`src/rtl/dds_phase_gen_if.sv`:
```
// DDS phase generator bus: config handshake in, ROM address and aligned flags out.
// master drives run-enable and configuration; slave is the phase generator.
interface dds_phase_gen_if #(
  parameter int PHASE_WIDTH = 32,
  parameter int ADDR_WIDTH  = 10
);
  logic                   en;
  logic                   cfg_valid;
  logic                   cfg_ready;
  logic [PHASE_WIDTH-1:0] cfg_freq;
  logic [ADDR_WIDTH-1:0]  cfg_phase;
  logic [ADDR_WIDTH-1:0]  rom_addr;
  logic                   addr_valid;
  logic                   wrap;
  logic                   data_valid;
  logic                   sample_sync;

  modport master (
    output en, cfg_valid, cfg_freq, cfg_phase,
    input  cfg_ready, rom_addr, addr_valid, wrap, data_valid, sample_sync
  );

  modport slave (
    input  en, cfg_valid, cfg_freq, cfg_phase,
    output cfg_ready, rom_addr, addr_valid, wrap, data_valid, sample_sync
  );
endinterface

```
`src/rtl/dds_phase_gen.sv`:
```
// DDS phase accumulator / ROM address generator; rom_addr registered (1 clk), flags re-aligned by ROM_LATENCY.
// cfg_ready drops while a running update waits for the next accumulator carry to commit.
module dds_phase_gen #(
  parameter int PHASE_WIDTH = 32,
  parameter int ADDR_WIDTH  = 10,
  parameter int ROM_LATENCY = 1
) (
  input  logic           clk,
  input  logic           rst_n,
  dds_phase_gen_if.slave bus
);
  typedef enum logic [1:0] {IDLE, RUN, PEND} state_t;

  state_t                 state, state_nxt;
  logic [PHASE_WIDTH-1:0] acc, acc_nxt;
  logic [PHASE_WIDTH-1:0] act_freq, act_freq_nxt, shd_freq, shd_freq_nxt;
  logic [ADDR_WIDTH-1:0]  act_phase, act_phase_nxt, shd_phase, shd_phase_nxt;
  logic [ADDR_WIDTH-1:0]  addr, addr_nxt;
  logic                   addr_vld, addr_vld_nxt;
  logic                   wrap_q, wrap_nxt;
  logic [PHASE_WIDTH:0]   sum;
  logic                   xfer;
  logic [ROM_LATENCY-1:0] dv_sr, ss_sr;

  assign sum           = {1'b0, acc} + {1'b0, act_freq};
  assign bus.cfg_ready = (state != PEND);
  assign xfer          = bus.cfg_valid && bus.cfg_ready;

  always_comb begin
    state_nxt     = state;
    acc_nxt       = acc;
    act_freq_nxt  = act_freq;
    act_phase_nxt = act_phase;
    shd_freq_nxt  = shd_freq;
    shd_phase_nxt = shd_phase;
    addr_nxt      = addr;
    addr_vld_nxt  = addr_vld;
    wrap_nxt      = wrap_q;
    case (state)
      IDLE: begin
        acc_nxt      = '0;
        addr_nxt     = '0;
        addr_vld_nxt = 1'b0;
        wrap_nxt     = 1'b0;
        if (xfer) begin
          act_freq_nxt  = bus.cfg_freq;
          act_phase_nxt = bus.cfg_phase;
        end
        // First address is the phase offset itself, including one loaded on this edge.
        if (bus.en) begin
          state_nxt    = RUN;
          addr_nxt     = act_phase_nxt;
          addr_vld_nxt = 1'b1;
        end
      end
      default: begin
        if (!bus.en) begin
          state_nxt    = IDLE;
          acc_nxt      = '0;
          addr_nxt     = '0;
          addr_vld_nxt = 1'b0;
          wrap_nxt     = 1'b0;
          if (state == PEND) begin
            act_freq_nxt  = shd_freq;
            act_phase_nxt = shd_phase;
          end else if (xfer) begin
            act_freq_nxt  = bus.cfg_freq;
            act_phase_nxt = bus.cfg_phase;
          end
        end else begin
          acc_nxt      = sum[PHASE_WIDTH-1:0];
          addr_nxt     = sum[PHASE_WIDTH-1 -: ADDR_WIDTH] + act_phase;
          addr_vld_nxt = 1'b1;
          wrap_nxt     = sum[PHASE_WIDTH];
          // Pending update lands on a carry so the current cycle of the waveform completes intact.
          if (state == PEND) begin
            if (sum[PHASE_WIDTH]) begin
              act_freq_nxt  = shd_freq;
              act_phase_nxt = shd_phase;
              state_nxt     = RUN;
            end
          end else if (xfer) begin
            shd_freq_nxt  = bus.cfg_freq;
            shd_phase_nxt = bus.cfg_phase;
            state_nxt     = PEND;
          end
        end
      end
    endcase
  end

  always_ff @(posedge clk) begin
    if (!rst_n) begin
      state     <= IDLE;
      acc       <= '0;
      act_freq  <= '0;
      act_phase <= '0;
      shd_freq  <= '0;
      shd_phase <= '0;
      addr      <= '0;
      addr_vld  <= 1'b0;
      wrap_q    <= 1'b0;
    end else begin
      state     <= state_nxt;
      acc       <= acc_nxt;
      act_freq  <= act_freq_nxt;
      act_phase <= act_phase_nxt;
      shd_freq  <= shd_freq_nxt;
      shd_phase <= shd_phase_nxt;
      addr      <= addr_nxt;
      addr_vld  <= addr_vld_nxt;
      wrap_q    <= wrap_nxt;
    end
  end

  // Flag delay line tracks the ROM read pipeline; en does not flush it.
  always_ff @(posedge clk) begin
    if (!rst_n) begin
      dv_sr <= '0;
      ss_sr <= '0;
    end else begin
      dv_sr[0] <= addr_vld;
      ss_sr[0] <= wrap_q;
      for (int i = 1; i < ROM_LATENCY; i++) begin
        dv_sr[i] <= dv_sr[i-1];
        ss_sr[i] <= ss_sr[i-1];
      end
    end
  end

  assign bus.rom_addr    = addr;
  assign bus.addr_valid  = addr_vld;
  assign bus.wrap        = wrap_q;
  assign bus.data_valid  = dv_sr[ROM_LATENCY-1];
  assign bus.sample_sync = ss_sr[ROM_LATENCY-1];
endmodule
```
`src/flat_wrapper.sv`:
```
// flat-port wrapper written by rule: the top's interface ports become plain ports
module dds_phase_gen_flat 
#(
  parameter int PHASE_WIDTH = 32,
  parameter int ADDR_WIDTH  = 10,
  parameter int ROM_LATENCY = 1
)
  (clk, rst_n, bus_en, bus_cfg_valid, bus_cfg_freq, bus_cfg_phase, bus_cfg_ready, bus_rom_addr, bus_addr_valid, bus_wrap, bus_data_valid, bus_sample_sync);
  dds_phase_gen_if #(.PHASE_WIDTH(PHASE_WIDTH), .ADDR_WIDTH(ADDR_WIDTH)) bus_i ();
  input  logic clk;
  input  logic rst_n;
  input wire logic [$bits(bus_i.en)-1:0] bus_en;
  input wire logic [$bits(bus_i.cfg_valid)-1:0] bus_cfg_valid;
  input wire logic [$bits(bus_i.cfg_freq)-1:0] bus_cfg_freq;
  input wire logic [$bits(bus_i.cfg_phase)-1:0] bus_cfg_phase;
  output wire logic [$bits(bus_i.cfg_ready)-1:0] bus_cfg_ready;
  output wire logic [$bits(bus_i.rom_addr)-1:0] bus_rom_addr;
  output wire logic [$bits(bus_i.addr_valid)-1:0] bus_addr_valid;
  output wire logic [$bits(bus_i.wrap)-1:0] bus_wrap;
  output wire logic [$bits(bus_i.data_valid)-1:0] bus_data_valid;
  output wire logic [$bits(bus_i.sample_sync)-1:0] bus_sample_sync;
  assign bus_i.en = bus_en;
  assign bus_i.cfg_valid = bus_cfg_valid;
  assign bus_i.cfg_freq = bus_cfg_freq;
  assign bus_i.cfg_phase = bus_cfg_phase;
  assign bus_cfg_ready = bus_i.cfg_ready;
  assign bus_rom_addr = bus_i.rom_addr;
  assign bus_addr_valid = bus_i.addr_valid;
  assign bus_wrap = bus_i.wrap;
  assign bus_data_valid = bus_i.data_valid;
  assign bus_sample_sync = bus_i.sample_sync;
  dds_phase_gen #(.PHASE_WIDTH(PHASE_WIDTH), .ADDR_WIDTH(ADDR_WIDTH), .ROM_LATENCY(ROM_LATENCY)) u_core (.clk(clk), .rst_n(rst_n), .bus(bus_i));
endmodule
```
`config.mk`:
```
export PLATFORM = ihp-sg13g2
export DESIGN_NAME = dds_phase_gen_flat
export DESIGN_NICKNAME = d
export VERILOG_FILES = /design/src/rtl/dds_phase_gen_if.sv /design/src/rtl/dds_phase_gen.sv /design/src/flat_wrapper.sv
export SDC_FILE = /design/constraint.sdc
export NUM_CORES = 1
export LEC_CHECK = 0
export BUFFER_PORTS_ARGS = -buffer_cell sg13g2_buf_4
export CAP_MARGIN = 5
export CORE_UTILIZATION = 35
export DETAILED_ROUTE_END_ITERATION = 7
export GPL_ROUTABILITY_DRIVEN = 0
export GPL_TIMING_DRIVEN = 0
export PLACE_DENSITY = 0.48
export SKIP_CTS_REPAIR_TIMING = 1
export SLEW_MARGIN = 25
export SYNTH_ARGS = -nofsm -noshare
export SYNTH_HDL_FRONTEND = slang
export SYNTH_SLANG_ARGS = --single-unit
```
`constraint.sdc`:
```
create_clock -name clk -period 4.67 [get_ports clk]
set_input_delay 0.934 -clock clk [delete_from_list [all_inputs] [get_ports clk]]
set_output_delay 0.934 -clock clk [all_outputs]
set_load 0.1 [all_outputs]
```
==> reports/metrics.cfg <==
[outcome]
outcome = finished, violations left
violations = max-fanout violations

[worst_setup_path]
criticalPathCategory = register to register
crit_path_start_kind = register
crit_fanout = 8
reg2reg_depth = 24
crit_arrival_ns = 4.00
r2r-end = u_core.act_freq[21]
worstReg2RegStart = u_core.act_freq[19]
crit_required_ns = 4.91
reg2reg_setup_slack_ns = 0.90
critPathCaptureType = register

[clock_network]
clk_latency_ns = 0.37
clock-sinks = 132
cts_root_buffer = buf_8
cts-buffers-inserted = 49
cts_tree = done
clock_path_buffers = 3
path_clk_slew_ns = 0.03
htreeDepth = 5

[worst_hold_path]
min_path_cells = 1
min_path_type = register to register
hold_end = u_core.bus.data_valid
hold_path.startpoint = u_core.bus.addr_valid

[route]
drt.antenna.violating_nets = 0
vias = 7876
firstDrtPassIters = 4
vias_per_cell = 5.75
metal4_length_um = 733
wl_mm = 39.1
wirelength_metal2_mm = 19.5
drc = 0
drt_iter0_drc = 355
wire_per_inst_um = 28.6
dr_wl_metal3_mm = 19.0

[floorplan]
dieArea_um2 = 61900
core-area_um2 = 45200
taps = 0
die_h_um = 249
ioPinCount = 61
die_w_um = 249
initial_core_util = 0.354
rows = 56

[power_and_ir_drop]
finalPower_mw = 3.38
power_density_nw_per_um2 = 171
vdd_drop_max_mv = 7.08
total_leakage_power_nw = 1690

[global_route]
grt_overflow_total = 0
antenna_found_initial = 0
grt_max_degree = 17
grt_usage = 0.0855
grt_pass1_vias = 8315
grt_pass1_wl_mm = 59.6

[run]
cap_violations = 0

[sta]
period_share = 0.806
setup_viol = 0
fin_crit_ns = 3.77
slew_headroom = 0.856
drv_fanout = 1
fmax_mhz = 266
rsz0062_at_grt = false
worst_pin_slew_ns = 0.362
maxSlewViolCount = 0
hold_viol = 0
fin_skew_ns = 0.00567
hold_slack_ns = 0.280
setup_tns_ns = 0

[layout]
nets = 1414
drive_gt1_frac = 0.107
areaGrowthSynthToFinish_pct = 23.3
final_cell_mix = 132 x dfrbpq_1, 132 x tiehi, 128 x buf_1
nFillCells = 2828
antenna_cells = 0

[synth]
synthCells = 1072
synth_top_cell_by_area = dfrbpq_1
ys_types = 34
synth_top_area_frac = 0.404
ys_seq_area_frac = 0.404
ys_ff_latch = 132
netlist_area_um2 = 16000
synth_warnings = 1
synth_area_leaders = dfrbpq_1 40%, mux2_1 7.0%, xnor2_1 4.8%
synthFlopType = dfrbpq_1
synth.avg_cell_area_um2 = 14.9

[place]
io_buffer_count = 59
dp_hpwl_mm = 31.0

[synthesized netlist by cell type, types with 2 or more instances]
cell,count
nand3_1,78
or3_1,5
inv_1,30
mux2_1,62
a21o_1,44
nand2b_1,49
nor4_1,2
a22oi_1,18
xor2_1,21
o21ai_1,78
buf_4,13
nor3_2,2
and2_1,62
and4_1,5
nand2_1,72
nand4_1,11
buf_8,3
nor4_2,2
a221oi_1,21
buf_1,73
nor2_1,91
dfrbpq_1,132
and3_1,3
nor3_1,16
nand3b_1,6
or2_1,9
nor2b_1,8
a21oi_1,80
xnor2_1,53
buf_2,16
or4_1,4
[how the worst max path moves through the flow]
stage	startpoint	end	slack, ns	cells past startpoint
2_1_floorplan	u_core.acc[8]	u_core.bus.rom_addr[9]	2.34	16
3_3_place_gp	u_core.act_freq[16]	u_core.bus.rom_addr[9]	1.65	16
3_5_place_dp	u_core.act_freq[19]	u_core.act_freq[15]	0.91	24
4_1_cts	u_core.act_freq[19]	u_core.act_freq[6]	0.87	24
5_1_grt	u_core.act_freq[19]	u_core.act_freq[6]	0.49	24
6_report	u_core.act_freq[19]	u_core.act_freq[21]	0.90	24
[per-stage QoR]
stage | worst slack (ns) | cell area (um^2) | utilization | cells
final | 0.904 | 19700 | 0.437 | 1370
after global routing | 0.490 | 19700 | 0.437 | 1370
after CTS | 0.873 | 19700 | 0.437 | 1370
after detailed placement | 0.906 | 18200 | 0.403 | 1317
after global placement | 1.65 | 17800 | 0.394 | 1262
after floorplan | 2.34 | 17000 | - | 1203
[registers in the layout (all words and copies together) (netlist names), 2 cells and up]
register             flops
u_core.shd_freq         32
u_core.act_freq         32
u_core.state             2
u_core.bus.rom_addr     10
u_core.shd_phase        10
u_core.act_phase        10
u_core.acc              32
[layer usage]
layer,share of wire,vias to the layer above,global-route usage
Metal1,-,4234,-
Metal2,0.50,3528,0.194
Metal3,0.48,112,0.151
Metal4,0.019,2,0
Metal5,0.00010,-,0
[worst max-delay path: stages (launching register included)]
cell      delay [ns]
dfrbpq_1        0.17
buf_4           0.08
buf_1           0.16
xnor2_1         0.16
nor4_1          0.13
nand4_1         0.14
a221oi_1        0.26
o21ai_1         0.12
buf_4           0.11
buf_1           0.13
a21o_1          0.15
buf_2           0.11
a21oi_1         0.10
a21o_1          0.12
a221oi_1        0.09
buf_4           0.12
o21ai_1         0.09
o21ai_1         0.15
o21ai_1         0.13
buf_2           0.17
buf_8           0.10
buf_1           0.27
buf_4           0.21
buf_1           0.22
o21ai_1         0.11
[cell families after synthesis]
family,count (synthesis),synth area share
simple gates,427,0.234
compound gates,241,0.156
buf+inv,135,0.0686
flops,132,0.404
xor+xnor,74,0.0671
mux,62,0.0703
other cells,1,0.000453
[area by class of cell]
cell class	instances	area (um^2)	area share
Clock inverter	4	21.8	0.00110
Clock buffer	49	1500	0.0762
Sequential cell	132	6470	0.328
Timing Repair Buffer	114	1260	0.0636
Inverter	30	163	0.00827
Multi-Input combinational cell	804	8440	0.427
Buffer	105	934	0.0473
Tie cell	132	958	0.0485
[power breakdown]
| group | switching [mW] | internal, mW |
|---|---|---|
| clock network | 0.437 | 1.02 |
| logic | 0.194 | 0.131 |
| registers | 0.0148 | 1.58 |
Note: power is estimated with default switching activity, not from simulation.
